===== src/rtl/bshift_pkg.sv =====
// bshift_pkg: mode encoding, per-beat control bundle and stage distance helper
// shared by the pipelined barrel shifter.
package bshift_pkg;

    typedef enum logic [1:0] {
        BS_LSL = 2'b00,
        BS_LSR = 2'b01,
        BS_ROL = 2'b10,
        BS_ROR = 2'b11
    } bshift_mode_t;

    // Control that travels with every beat; data, amount and carry are
    // width-dependent and are wrapped around this in the top.
    typedef struct packed {
        bshift_mode_t mode;
        logic         arith;
    } bshift_ctl_t;

    function automatic int bs_dist(input int k, input int dsize);
        return (2 ** k) % dsize;
    endfunction

endpackage


===== src/rtl/bshift_if.sv =====
// bshift_if: valid/ready input and output channels of bshift_pipe
// (out_carry only present with BSHIFT_CARRY_EN).
interface bshift_if #(
    parameter int DSIZE = 64,
    parameter int ASIZE = $clog2(DSIZE)
);
    logic             in_valid;
    logic             in_ready;
    logic [DSIZE-1:0] in_data;
    logic [ASIZE-1:0] in_amount;
    logic [1:0]       in_mode;
    logic             in_arith;
    logic             out_valid;
    logic             out_ready;
    logic [DSIZE-1:0] out_data;
`ifdef BSHIFT_CARRY_EN
    logic             out_carry;
`endif

    modport master (
        output in_valid, in_data, in_amount, in_mode, in_arith, out_ready,
`ifdef BSHIFT_CARRY_EN
        input  out_carry,
`endif
        input  in_ready, out_valid, out_data
    );

    modport slave (
        input  in_valid, in_data, in_amount, in_mode, in_arith, out_ready,
`ifdef BSHIFT_CARRY_EN
        output out_carry,
`endif
        output in_ready, out_valid, out_data
    );

endinterface


===== src/rtl/bshift_stage.sv =====
// bshift_stage: combinational shift/rotate by 2^K, enabled by one amount bit;
// carry logic only with BSHIFT_CARRY_EN.
module bshift_stage
    import bshift_pkg::*;
#(
    parameter int DSIZE = 64,
    parameter int K     = 0
) (
    input  logic [DSIZE-1:0] data,
    input  logic             en,
    input  bshift_ctl_t      ctl,
`ifdef BSHIFT_CARRY_EN
    input  logic             cin,
    output logic             cout,
`endif
    output logic [DSIZE-1:0] res
);

    localparam int P    = 2 ** K;
    localparam bit FULL = (P >= DSIZE);
    localparam int SH   = FULL ? DSIZE : P;
    localparam int D    = bs_dist(K, DSIZE);

    logic             fill;
    logic [DSIZE-1:0] lsl;
    logic [DSIZE-1:0] lsr;
    logic [DSIZE-1:0] rol;
    logic [DSIZE-1:0] ror;

    always_comb begin
        // ASR keeps the MSB at the sign, so it stays valid stage to stage
        fill = ctl.arith & data[DSIZE-1];
        lsl  = data << SH;
        lsr  = fill ? ~((~data) >> SH) : (data >> SH);
        rol  = (data << D) | (data >> (DSIZE - D));
        ror  = (data >> D) | (data << (DSIZE - D));
        res  = data;
        if (en) begin
            unique case (ctl.mode)
                BS_LSL: res = lsl;
                BS_LSR: res = lsr;
                BS_ROL: res = rol;
                BS_ROR: res = ror;
            endcase
        end
    end

`ifdef BSHIFT_CARRY_EN
    localparam int LI  = DSIZE - P;
    localparam int RI  = P - 1;
    localparam bit LOK = (LI >= 0) && (LI < DSIZE);
    localparam bit ROK = (RI < DSIZE);
    localparam int LIX = LOK ? LI : 0;
    localparam int RIX = ROK ? RI : 0;
    localparam int WL  = (DSIZE - D) % DSIZE;
    localparam int WR  = (D + DSIZE - 1) % DSIZE;

    always_comb begin
        cout = cin;
        if (en) begin
            unique case (ctl.mode)
                BS_LSL: cout = LOK ? data[LIX] : 1'b0;
                BS_LSR: cout = ROK ? data[RIX] : fill;
                BS_ROL: cout = data[WL];
                BS_ROR: cout = data[WR];
            endcase
        end
    end
`endif

endmodule


===== src/rtl/bshift_pipe.sv =====
// bshift_pipe: ASIZE-stage pipelined barrel shifter with global stall;
// define BSHIFT_CARRY_EN to add the piped carry and out_carry.
module bshift_pipe
    import bshift_pkg::*;
#(
    parameter int DSIZE = 64,
    parameter int ASIZE = $clog2(DSIZE)
) (
    input logic     clk,
    input logic     rst,
    bshift_if.slave io
);

    // Amount is shifted down one bit per stage so each stage reads bit 0.
    typedef struct packed {
        logic [DSIZE-1:0] data;
        logic [ASIZE-1:0] amt;
        bshift_ctl_t      ctl;
`ifdef BSHIFT_CARRY_EN
        logic             carry;
`endif
    } beat_t;

    logic             adv;
    logic [ASIZE-1:0] vq;
    beat_t            pq  [ASIZE];
    beat_t            src [ASIZE];
    logic [DSIZE-1:0] res [ASIZE];
`ifdef BSHIFT_CARRY_EN
    logic             cout [ASIZE];
`endif

    assign adv          = !io.out_valid || io.out_ready;
    assign io.in_ready  = adv;
    assign io.out_valid = vq[ASIZE-1];
    assign io.out_data  = pq[ASIZE-1].data;
`ifdef BSHIFT_CARRY_EN
    assign io.out_carry = pq[ASIZE-1].carry;
`endif

    always_comb begin
        src[0].data      = io.in_data;
        src[0].amt       = io.in_amount;
        src[0].ctl.mode  = bshift_mode_t'(io.in_mode);
        src[0].ctl.arith = io.in_arith;
`ifdef BSHIFT_CARRY_EN
        src[0].carry     = 1'b0;
`endif
        for (int k = 1; k < ASIZE; k++) begin
            src[k] = pq[k-1];
        end
    end

    for (genvar k = 0; k < ASIZE; k++) begin : g_st
        bshift_stage #(
            .DSIZE(DSIZE),
            .K    (k)
        ) u_st (
            .data(src[k].data),
            .en  (src[k].amt[0]),
            .ctl (src[k].ctl),
`ifdef BSHIFT_CARRY_EN
            .cin (src[k].carry),
            .cout(cout[k]),
`endif
            .res (res[k])
        );
    end

    always_ff @(posedge clk) begin
        if (rst) begin
            vq <= '0;
            for (int k = 0; k < ASIZE; k++) begin
                pq[k] <= '0;
            end
        end else if (adv) begin
            vq <= ASIZE'({vq, io.in_valid});
            for (int k = 0; k < ASIZE; k++) begin
                pq[k].data <= res[k];
                pq[k].amt  <= src[k].amt >> 1;
                pq[k].ctl  <= src[k].ctl;
`ifdef BSHIFT_CARRY_EN
                pq[k].carry <= cout[k];
`endif
            end
        end
    end

endmodule


===== src/flat_wrapper.sv =====
// flat-port wrapper written by rule: the top's interface ports become plain ports
module bshift_pipe_flat import bshift_pkg::*;
#(
    parameter int DSIZE = 64,
    parameter int ASIZE = $clog2(DSIZE)
)
  (clk, rst, io_in_valid, io_in_data, io_in_amount, io_in_mode, io_in_arith, io_out_ready, io_in_ready, io_out_valid, io_out_data);
  bshift_if #(.DSIZE(DSIZE), .ASIZE(ASIZE)) io_i ();
  input logic clk;
  input logic rst;
  input wire logic [$bits(io_i.in_valid)-1:0] io_in_valid;
  input wire logic [$bits(io_i.in_data)-1:0] io_in_data;
  input wire logic [$bits(io_i.in_amount)-1:0] io_in_amount;
  input wire logic [$bits(io_i.in_mode)-1:0] io_in_mode;
  input wire logic [$bits(io_i.in_arith)-1:0] io_in_arith;
  input wire logic [$bits(io_i.out_ready)-1:0] io_out_ready;
  output wire logic [$bits(io_i.in_ready)-1:0] io_in_ready;
  output wire logic [$bits(io_i.out_valid)-1:0] io_out_valid;
  output wire logic [$bits(io_i.out_data)-1:0] io_out_data;
  assign io_i.in_valid = io_in_valid;
  assign io_i.in_data = io_in_data;
  assign io_i.in_amount = io_in_amount;
  assign io_i.in_mode = io_in_mode;
  assign io_i.in_arith = io_in_arith;
  assign io_i.out_ready = io_out_ready;
  assign io_in_ready = io_i.in_ready;
  assign io_out_valid = io_i.out_valid;
  assign io_out_data = io_i.out_data;
  bshift_pipe #(.DSIZE(DSIZE), .ASIZE(ASIZE)) u_core (.clk(clk), .rst(rst), .io(io_i));
endmodule

===== config.mk =====
export PLATFORM = ihp-sg13g2
export DESIGN_NAME = bshift_pipe_flat
export DESIGN_NICKNAME = d
export VERILOG_FILES = /design/src/rtl/bshift_pkg.sv /design/src/rtl/bshift_if.sv /design/src/rtl/bshift_stage.sv /design/src/rtl/bshift_pipe.sv /design/src/flat_wrapper.sv
export SDC_FILE = /design/constraint.sdc
export NUM_CORES = 1
export LEC_CHECK = 0
export ABC_AREA = 1
export BUFFER_PORTS_ARGS = -buffer_cell sg13g2_buf_1
export CORE_UTILIZATION = 45
export CTS_BUF_LIST = sg13g2_buf_8 sg13g2_buf_16
export DETAILED_ROUTE_END_ITERATION = 10
export GPL_ROUTABILITY_DRIVEN = 0
export HOLD_SLACK_MARGIN = 0.06
export PLACE_DENSITY = 0.69
export SYNTH_ARGS = -nofsm -noshare
export SYNTH_HDL_FRONTEND = slang
export SYNTH_SLANG_ARGS = --single-unit

===== constraint.sdc =====
create_clock -name clk -period 2.3 [get_ports clk]
set_input_delay 0.115 -clock clk [delete_from_list [all_inputs] [get_ports clk]]
set_output_delay 0.115 -clock clk [all_outputs]
set_load 0.05 [all_outputs]

==> results.py, run 1 <==
metrics = {
    "status": {
        "outcome": "completed",
    },
    "placed_design": {
        "hpwl_um": 75600,
        "portBuffers": 142,
        "placed_cell_area_um2": 51800,
        "place_inst": 4366,
    },
    "global_routing": {
        "grt_pass1_wl_um": 148000,
        "grt_overflow": 0,
        "antenna_found_initial": 0,
        "grt.total_usage_pct": 8.81,
        "grt_max_degree": 9,
        "first_global_vias": 24053,
    },
    "power": {
        "powerDensity_nw_per_um2": 323,
        "p_leak_nw": 3630,
        "total_power_mw": 17.9,
        "ir_drop_mv": 21.6,
    },
    "detailed_routing": {
        "routed_wl_um": 93800,
        "avgViaCountPerCell": 5.43,
        "ant_nets": 0,
        "wl_per_cell_um": 21.0,
        "first_pass_iters": 5,
        "drc_errors": 0,
        "vias": 24331,
        "drt_iter0_markers": 1392,
    },
    "finish": {
        "mostFrequentLayoutCells": "nand2_1 (1362), buf_1 (502), dfrbpq_1 (420), tiehi (420), nand2_2 (400)",
        "drive_gt1_share_pct": 11.2,
        "final_common_cell": "nand2_1",
        "nNetsFinal": 4552,
        "design_area_um2": 55500,
        "area_growth_pct": 10.6,
        "stdcell_count": 4477,
        "utilization_pct": 50.6,
        "antennaDiodeCount": 0,
    },
    "clock_tree": {
        "h-tree-depth": 3,
        "cts_setup_buffers": 0,
        "clock_latency_ns": 0.29,
        "cts_tree": "built",
        "cts.clk_slew.worst_paths_ns": 0.03,
        "root_buffer": "buf_16",
        "cts_sinks": 420,
        "cts_max_path_buffers": 3,
        "cts_buffers": 62,
    },
    "timing": {
        "setup_tns_ns": 0,
        "post-route-period-util_pct": 63.1,
        "drv_slew": 0,
        "fmax_mhz": 689,
        "report.final.setup_viol": 0,
        "finalClockSkew_ns": 0.00552,
        "hold_viol": 0,
        "rsz0062_at_grt": "false",
        "timing.final.crit_period_ns": 1.45,
        "worstMarginPinSlew_ns": 0.504,
        "slew-limit-headroom_pct": 79.9,
        "drv_fanout": 0,
    },
    "worst_setup_path": {
        "slowest_stage": "o21ai_1",
        "worstPathArrival_ns": 1.62,
        "cpPeakStageDelay_ns": 0.34,
        "cp_common_cell": "buf_1",
        "worst-path-max-fanout": 8,
        "start_kind": "flop",
        "critPathKind": "reg2reg",
        "critical_path_required_ns": 2.47,
        "endpoint_kind": "flop",
        "cp_cell_sequence": "o21ai_1 > buf_1 > buf_1 > buf_1 > o21ai_1 > nand2_1 > nand2_1",
    },
    "synth": {
        "yosys-top-cells-area": "dfrbpq_1 (41%), nand2_1 (20%), nand2_2 (8.7%)",
        "synth_warnings": 1,
        "synth_cell_types": 21,
        "ys_seq_area_share_pct": 41.0,
        "ys_ff_latch": 420,
        "synth.cell_area_um2": 50200,
        "synthCells": 3693,
        "synth_area_leader_cell": "dfrbpq_1",
        "avgSynthCellArea_um2": 13.6,
        "synth_top_area_share_pct": 41.0,
    },
    "die": {
        "coreArea_um2": 110000,
        "initial_core_util_pct": 45.7,
        "die_area_um2": 136000,
        "die_w_um": 369,
        "num_io_pins": 143,
        "num_rows": 87,
        "die_y_um": 369,
        "nWellTaps": 0,
    },
    "hold_path": {
        "hold_path.class": "in2reg",
    },
    "run": {
        "cap_violations": 0,
    },
}
## cell usage after synthesis
master    instances
nand2_1        1362
dfrbpq_1        420
nand2_2         400
o21ai_1         358
inv_1           342
nand3_1         303
a21oi_1         184
buf_8            81
buf_2            70
buf_4            45
buf_16           42
buf_1            29
nand2b_1         29
inv_2             8
nor2_1            6
inv_4             5
nand4_1           4
nand2b_2          2
nor2_2            1
nor3_1            1
tiehi             1
## critical path, delay by kind of cell, from the launching register on
kind / cells / cell delay, ns
buffers and inverters: 3 / 0.61
DFF: 1 / 0.20
AOI/OAI and AO/OA: 2 / 0.44
and+or+nand+nor: 2 / 0.09
## worst paths after layout
kind                    start                to  slack (ns)  cells after the start
min            io_in_data[41]  u_core.pq[0][49]        0.11                      5
min reg2reg  u_core.pq[5][52]  u_core.pq[5][52]        0.29                      2
max reg2reg   u_core.pq[4][1]  u_core.pq[5][12]        0.85                      7
max           u_core.pq[4][1]  u_core.pq[5][12]        0.85                      7
## state kept, by name (all words and copies together), names as in the netlist
signal / cells
u_core.pq: 414
u_core.vq: 6
## report_power, final
group	switching (mW)	internal, mW
clock network	2.15	4.11
registers	0.135	10.3
logic	0.837	0.404
## stage by stage
stage / setup slack [ns] / hold WS (ns)
after detailed placement: 0.848 / 0.283
after global placement: 0.889 / 0.270
after CTS: 0.837 / 0.0602
after floorplan: 1.09 / 0.168
after global routing: 0.719 / 0.0790
final: 0.849 / 0.113
## final cells by class
cell class              instances  area, um2
clock buffers                  65       2950
tie cells                     420       3050
clock inverters                 1       10.9
inverters                     355       1970
multi-input cells            2650      22300
flip-flops and latches        420      20600
fillers                      6600      54200
repair buffers                566       4620
## cell families after synthesis
group / after synthesis / share of synthesized area, %
AND/OR/NAND/NOR: 2108 / 34.7
AO/OA/AOI/OAI: 542 / 9.80
other: 1 / 0.0145
flip-flops: 420 / 41.0
buffers and inverters: 622 / 14.5
## timing repair
item	4_1_cts	5_1_grt
resized for setup	0	0
hold buffers	45	0
endpoints found under the hold margin	44	0
## metal layers
metal   part of all wire, %  wire length, um  global-route usage [%]  up-vias
Metal1                    -                -                       -    12988
Metal2                   51            47600                    22.1    10568
Metal3                   43            40300                    13.7      773
Metal4                  6.3             5930                   0.321        2
Metal5                0.025               23                       0        -
No activity file was read; power rests on OpenSTA's default activity.
==> run 2, diff against run 1 <==
--- a/config.mk
+++ b/config.mk
@@ -5,7 +5,7 @@
 export SDC_FILE = /design/constraint.sdc
 export NUM_CORES = 1
 export LEC_CHECK = 0
-export ABC_AREA = 1
+export ABC_AREA = 0
 export BUFFER_PORTS_ARGS = -buffer_cell sg13g2_buf_1
 export CORE_UTILIZATION = 45
 export CTS_BUF_LIST = sg13g2_buf_8 sg13g2_buf_16
==> constraint.sdc (replaced) <==
create_clock -name clk -period 1.35 [get_ports clk]
set_input_delay 0.0675 -clock clk [delete_from_list [all_inputs] [get_ports clk]]
set_output_delay 0.0675 -clock clk [all_outputs]
set_load 0.05 [all_outputs]
==> results.py, run 2 <==
metrics = {
    "finish": {
        "largest_register_ffs": 414,
        "mostFrequentLayoutCells": "nand2_1 (474), o21ai_1 (467), buf_1 (431)",
        "largest_register": "u_core.pq",
        "area_growth_pct": 20.7,
        "nNetsFinal": 3539,
        "utilization_pct": 54.8,
        "drive_gt1_share_pct": 5.40,
        "top_regs": "u_core.pq (414), u_core.vq (6)",
        "antennaDiodeCount": 0,
        "final_common_cell": "nand2_1",
    },
    "synth": {
        "synth.cell_area_um2": 42700,
        "synth_most_common_cell": "nand2_1",
        "ys_seq_area_share_pct": 48.1,
        "synth_cell_types": 24,
        "synthCells": 2627,
        "synth.top_cells.by_count": "nand2_1 (474), o21ai_1 (467), dfrbpq_1 (420), mux2_1 (244), a22oi_1 (186)",
        "synth_warnings": 1,
        "synth_area_leader_cell": "dfrbpq_1",
        "ys.flop_type": "dfrbpq_1",
        "yosys-top-cells-area": "dfrbpq_1 (48%), mux2_1 (10%), o21ai_1 (9.9%)",
        "synth_top_area_share_pct": 48.1,
        "avgSynthCellArea_um2": 16.3,
        "ys_ff_latch": 420,
    },
    "detailed_routing": {
        "routed_wl_um": 91300,
        "ant_nets": 0,
        "first_pass_iters": 5,
        "drc_errors": 0,
        "wl_per_cell_um": 26.4,
        "avgViaCountPerCell": 6.11,
        "drt_iter0_markers": 1501,
        "vias": 21163,
    },
    "placed_design": {
        "portBuffers": 142,
        "hpwl_um": 72000,
    },
    "clock_tree": {
        "cts_tree": "built",
        "cts_buffers": 62,
        "cts_sinks": 420,
        "h-tree-depth": 3,
        "clock_latency_ns": 0.29,
        "cts_max_path_buffers": 3,
        "root_buffer": "buf_16",
        "cts.clk_slew.worst_paths_ns": 0.03,
    },
    "run": {
        "cap_violations": 0,
    },
    "worst_setup_path": {
        "worstPathArrival_ns": 1.43,
        "cpPeakStageDelay_ns": 0.26,
        "slowest_stage": "dfrbpq_1",
        "cp_cell_sequence": "buf_8 > buf_8 > buf_1 > buf_2 > nand2b_1 > nand3_1 > o21ai_1 > o21ai_1",
        "crit_family": "buffers and inverters",
        "start_kind": "flop",
        "critPathKind": "reg2reg",
        "cp.buffers_inverters": 4,
        "worst-path-max-fanout": 8,
        "endpoint_kind": "flop",
        "r2r_setup_slack_ns": 0.09,
        "critical_path_required_ns": 1.52,
    },
    "global_routing": {
        "grt_overflow": 0,
        "grt_pass1_wl_um": 140000,
        "antenna_found_initial": 0,
        "grt_max_degree": 9,
        "first_global_vias": 20801,
        "grt.total_usage_pct": 9.89,
    },
    "die": {
        "die_area_um2": 118000,
        "nWellTaps": 0,
        "num_io_pins": 143,
        "die_y_um": 343,
        "initial_core_util_pct": 45.4,
        "num_rows": 81,
        "coreArea_um2": 94200,
        "die_w_um": 343,
    },
    "status": {
        "outcome": "completed",
    },
    "timing": {
        "hold_ws_ns": 0.111,
        "rsz0062_at_grt": "true",
        "finalClockSkew_ns": 0.0122,
        "slew-limit-headroom_pct": 88.2,
        "hold_viol": 0,
        "post-route-period-util_pct": 93.5,
        "timing.final.crit_period_ns": 1.26,
        "fmax_mhz": 792,
        "drv_fanout": 0,
        "report.final.setup_viol": 0,
        "drv_slew": 0,
        "worstMarginPinSlew_ns": 0.297,
    },
    "hold_path": {
        "hold_path.class": "in2reg",
    },
    "power": {
        "ir_drop_mv": 16.4,
        "powerDensity_nw_per_um2": 598,
        "total_power_mw": 30.8,
        "p_leak_nw": 2960,
    },
}
[run 2: cells by family after synthesis]
kind of cell | Yosys count | synth area share, %
AO/OA/AOI/OAI | 813 | 18.7
buffers and inverters | 382 | 8.53
flip-flops | 420 | 48.1
multiplexers | 244 | 10.4
other | 1 | 0.0170
AND/OR/NAND/NOR | 767 | 14.3
[run 2: area by class of cell]
cell class | instances | area [um2]
multi-input combinational | 1824 | 18500
sequential | 420 | 20600
clock inverter | 1 | 10.9
timing repair buffer | 604 | 5770
clock buffer | 65 | 2950
tie | 420 | 3050
fill | 5148 | 42600
inverter | 130 | 719
[run 2: worst register-to-register path: stages (launching register included)]
cell	delay, ns
dfrbpq_1	0.26
buf_8	0.13
buf_8	0.07
buf_1	0.15
buf_2	0.15
nand2b_1	0.08
nand3_1	0.09
o21ai_1	0.12
o21ai_1	0.08
[run 2: what timing repair did]
| item | CTS | global route |
|---|---|---|
| setup endpoints to repair | 1 | 99 |
| gates resized for setup | 4 | 11 |
| hold buffers | 59 | 0 |
| hold endpoints to repair | 59 | 0 |
| setup buffers | 1 | 1 |
| pin swaps | 0 | 1 |
[run 2: path summary, 6_finish.rpt]
| kind | startpoint | end | cells after the start |
|---|---|---|---|
| min | io_in_data[19] | u_core.pq[0][27] | 4 |
| max | u_core.pq[2][1] | u_core.pq[3][41] | 8 |
| min reg2reg | u_core.pq[5][23] | u_core.pq[5][23] | 2 |
| max reg2reg | u_core.pq[2][1] | u_core.pq[3][41] | 8 |
[run 2: through the flow]
stage	setup WS [ns]	std cells	TNS (ns)	area (um2)
final	0.0873	3464	0	51600
after global routing	-0.00516	3464	-0.0102	51600
after CTS	0.00711	3463	0	51500
after detailed placement	0.0297	3337	0	47600
after global placement	0.0622	3336	0	47600
after floorplan	0.187	3046	0	45800
[run 2: metal layers]
layer	wire length [um]	global-route usage [%]	vias to the layer above
Metal5	64	0	-
Metal4	6370	0.656	14
Metal3	38800	15.1	906
Metal2	46000	24.8	9521
Metal1	-	-	10722
[run 2: report_power, final]
part / internal [mW] / switching [mW]
Sequential: 17.6 / 0.472
Combinational: 1.02 / 1.11
Clock: 7.00 / 3.65
Total: 25.6 / 5.23
==> run 3, diff against run 2 <==
--- a/config.mk
+++ b/config.mk
@@ -5,14 +5,14 @@
 export SDC_FILE = /design/constraint.sdc
 export NUM_CORES = 1
 export LEC_CHECK = 0
-export ABC_AREA = 0
-export BUFFER_PORTS_ARGS = -buffer_cell sg13g2_buf_1
+export ABC_AREA = 1
 export CORE_UTILIZATION = 45
 export CTS_BUF_LIST = sg13g2_buf_8 sg13g2_buf_16
 export DETAILED_ROUTE_END_ITERATION = 10
+export DONT_BUFFER_PORTS = 1
 export GPL_ROUTABILITY_DRIVEN = 0
 export HOLD_SLACK_MARGIN = 0.06
-export PLACE_DENSITY = 0.69
+export PLACE_DENSITY = 0.67
 export SYNTH_ARGS = -nofsm -noshare
 export SYNTH_HDL_FRONTEND = slang
 export SYNTH_SLANG_ARGS = --single-unit
==> results.py, run 3 (synthesis gave the netlist of run 1 again) <==
metrics = {
    "clock_tree": {
        "cts_sinks": 420,
        "cts.clk_slew.worst_paths_ns": 0.02,
        "h-tree-depth": 3,
        "cts_tree": "built",
        "clock_latency_ns": 0.29,
        "cts_max_path_buffers": 3,
        "cts_buffers": 62,
        "root_buffer": "buf_16",
    },
    "finish": {
        "antennaDiodeCount": 0,
        "mostFrequentLayoutCells": "nand2_1 (1362), dfrbpq_1 (420), tiehi (420)",
        "largest_register_ffs": 414,
        "design_area_um2": 56500,
        "nNetsFinal": 4525,
        "top_regs": "u_core.pq (414), u_core.vq (6)",
        "drive_gt1_share_pct": 13.5,
        "largest_register": "u_core.pq",
        "area_growth_pct": 12.6,
        "final_common_cell": "nand2_1",
    },
    "timing": {
        "post-route-period-util_pct": 99.1,
        "hold_viol": 0,
        "slew-limit-headroom_pct": 85.2,
        "timing.final.crit_period_ns": 1.34,
        "finalWorstSetupSlack_ns": 0.0127,
        "setup_tns_ns": 0,
        "finalClockSkew_ns": 0.00693,
        "drv_fanout": 0,
        "drv_slew": 0,
        "report.final.setup_viol": 0,
        "rsz0062_at_grt": "false",
        "worstMarginPinSlew_ns": 0.372,
        "fmax_mhz": 748,
    },
    "global_routing": {
        "grt_overflow": 0,
        "first_global_vias": 24206,
        "grt_pass1_wl_um": 152000,
        "grt.total_usage_pct": 9.15,
        "grt_max_degree": 77,
        "antenna_found_initial": 0,
    },
    "placed_design": {
        "hpwl_um": 76700,
        "portBuffers": 0,
        "placed_cell_area_um2": 51600,
        "place_worst_setup_slack_ns": 0.221,
    },
    "die": {
        "nWellTaps": 0,
        "num_rows": 87,
        "initial_core_util_pct": 45.7,
        "die_w_um": 369,
        "die_y_um": 369,
        "num_io_pins": 143,
        "die_area_um2": 136000,
        "coreArea_um2": 110000,
    },
    "detailed_routing": {
        "wl_per_cell_um": 22.0,
        "first_pass_iters": 5,
        "vias": 24486,
        "drt_iter0_markers": 1533,
        "drc_errors": 0,
        "avgViaCountPerCell": 5.50,
        "routed_wl_um": 97800,
        "ant_nets": 0,
    },
    "power": {
        "sw_frac_of_total_pct": 17.5,
        "power.clock.fraction_pct": 34.9,
        "powerDensity_nw_per_um2": 545,
        "internal-power_mw": 25.4,
        "ir_drop_mv": 62.4,
        "pwr-share-seq_pct": 57.8,
        "p_leak_nw": 3620,
        "p_switching_mw": 5.37,
        "pwr-share-comb_pct": 7.3,
    },
    "worst_setup_path": {
        "r2r-start": "u_core.pq[3][1]",
        "r2r_end": "u_core.pq[4][11]",
        "cpPeakStageDelay_ns": 0.38,
        "cp_common_cell": "nand2_1",
        "r2r_setup_slack_ns": 0.18,
        "worst-path-max-fanout": 3,
        "endpoint_kind": "flop",
        "start_kind": "input port",
        "critPathKind": "in2reg",
        "slowest_stage": "dlygate4sd3_1",
        "critical_path_required_ns": 1.53,
        "worstPathArrival_ns": 1.52,
        "reg2reg_depth": 7,
        "cp_cell_sequence": "dlygate4sd3_1 > inv_2 > nand3_1 > nand2_1 > nand2_1 > dlygate4sd3_1 > nand2_1 > dlygate4sd3_1 > nand2_1 > nand2_1",
    },
    "hold_path": {
        "worstHoldStart": "io_in_arith",
        "min_path_cells": 3,
        "hold_path.class": "in2reg",
        "min_to": "u_core.pq[0][0]",
    },
    "run": {
        "cap_violations": 0,
    },
    "status": {
        "outcome": "completed",
    },
}
-- run 3: changes by cell type in the layout (fill, tap and decap cells not counted), sizes merged, moves of 48 or more --
cell         delta
inv           +225
a21oi          +85
nand3         +166
buf           -113
dlygate4sd3    +48
o21ai         -109
mux2          -244
nand2        +1288
a22oi         -186
nand2b        -111
-- run 3: power groups by stage --
| stage | Sequential (mW) | Combinational, mW | Clock [mW] |
|---|---|---|---|
| 2_1_floorplan | 17.8 | 1.77 | 0 |
| 3_3_place_gp | 17.9 | 1.91 | 0 |
| 3_5_place_dp | 17.9 | 1.93 | 0 |
| 4_1_cts | 17.8 | 2.19 | 10.9 |
| 5_1_grt | 17.8 | 2.52 | 11.3 |
| 6_report | 17.8 | 2.24 | 10.7 |
-- run 3: routing by layer --
metal	vias to the layer above	GRT usage [%]	share of wire (%)	routed length, um
Metal1	12938	-	-	-
Metal2	10721	23.2	52	50500
Metal3	817	13.9	42	40900
Metal4	10	0.416	6.5	6320
Metal5	-	0	0.065	64
-- run 3: critical path, delay by kind of cell --
kind	cells	cell delay (ns)
buffers and inverters	4	1.17
and+or+nand+nor	6	0.27
-- run 3: area by class of cell --
| cell class | instances | area [um2] |
|---|---|---|
| fill | 6455 | 53200 |
| multi-input combinational | 2650 | 22300 |
| sequential | 420 | 20600 |
| timing repair buffer | 539 | 5600 |
| tie | 420 | 3050 |
| clock buffer | 66 | 2970 |
| inverter | 355 | 1980 |
| clock inverter | 1 | 5.44 |
-- run 3: how the worst max path moves through the flow --
stage / depth (start not counted) / startpoint / slack (ns) / end
3_5_place_dp: 7 / u_core.vq[5] / 0.22 / u_core.pq[5][45]
2_1_floorplan: 9 / u_core.vq[5] / 0.14 / u_core.pq[5][23]
6_report: 10 / io_in_mode[1] / 0.01 / u_core.pq[0][71]
4_1_cts: 10 / io_in_mode[1] / 0.03 / u_core.pq[0][71]
3_3_place_gp: 7 / u_core.pq[4][2] / 0.23 / u_core.pq[5][45]
5_1_grt: 10 / io_in_mode[1] / 0.004 / u_core.pq[0][71]
-- run 3: timing repair --
item / in CTS / in global routing
hold buffers: 108 / 0
resized for setup: 0 / 3
setup endpoints to repair: 0 / 2
endpoints found under the hold margin: 80 / 0
setup buffers: 0 / 1
-- run 3: metrics by stage --
stage	utilization [%]	cells	total power [mW]	hold slack (ns)
2_1_floorplan	-	4112	19.6	0.120
3_3_place_gp	47.1	4263	19.8	0.122
3_5_place_dp	47.1	4263	19.9	0.124
4_1_cts	51.4	4438	30.9	0.0960
5_1_grt	51.5	4451	31.7	0.0949
6_report	51.5	4451	30.8	0.136
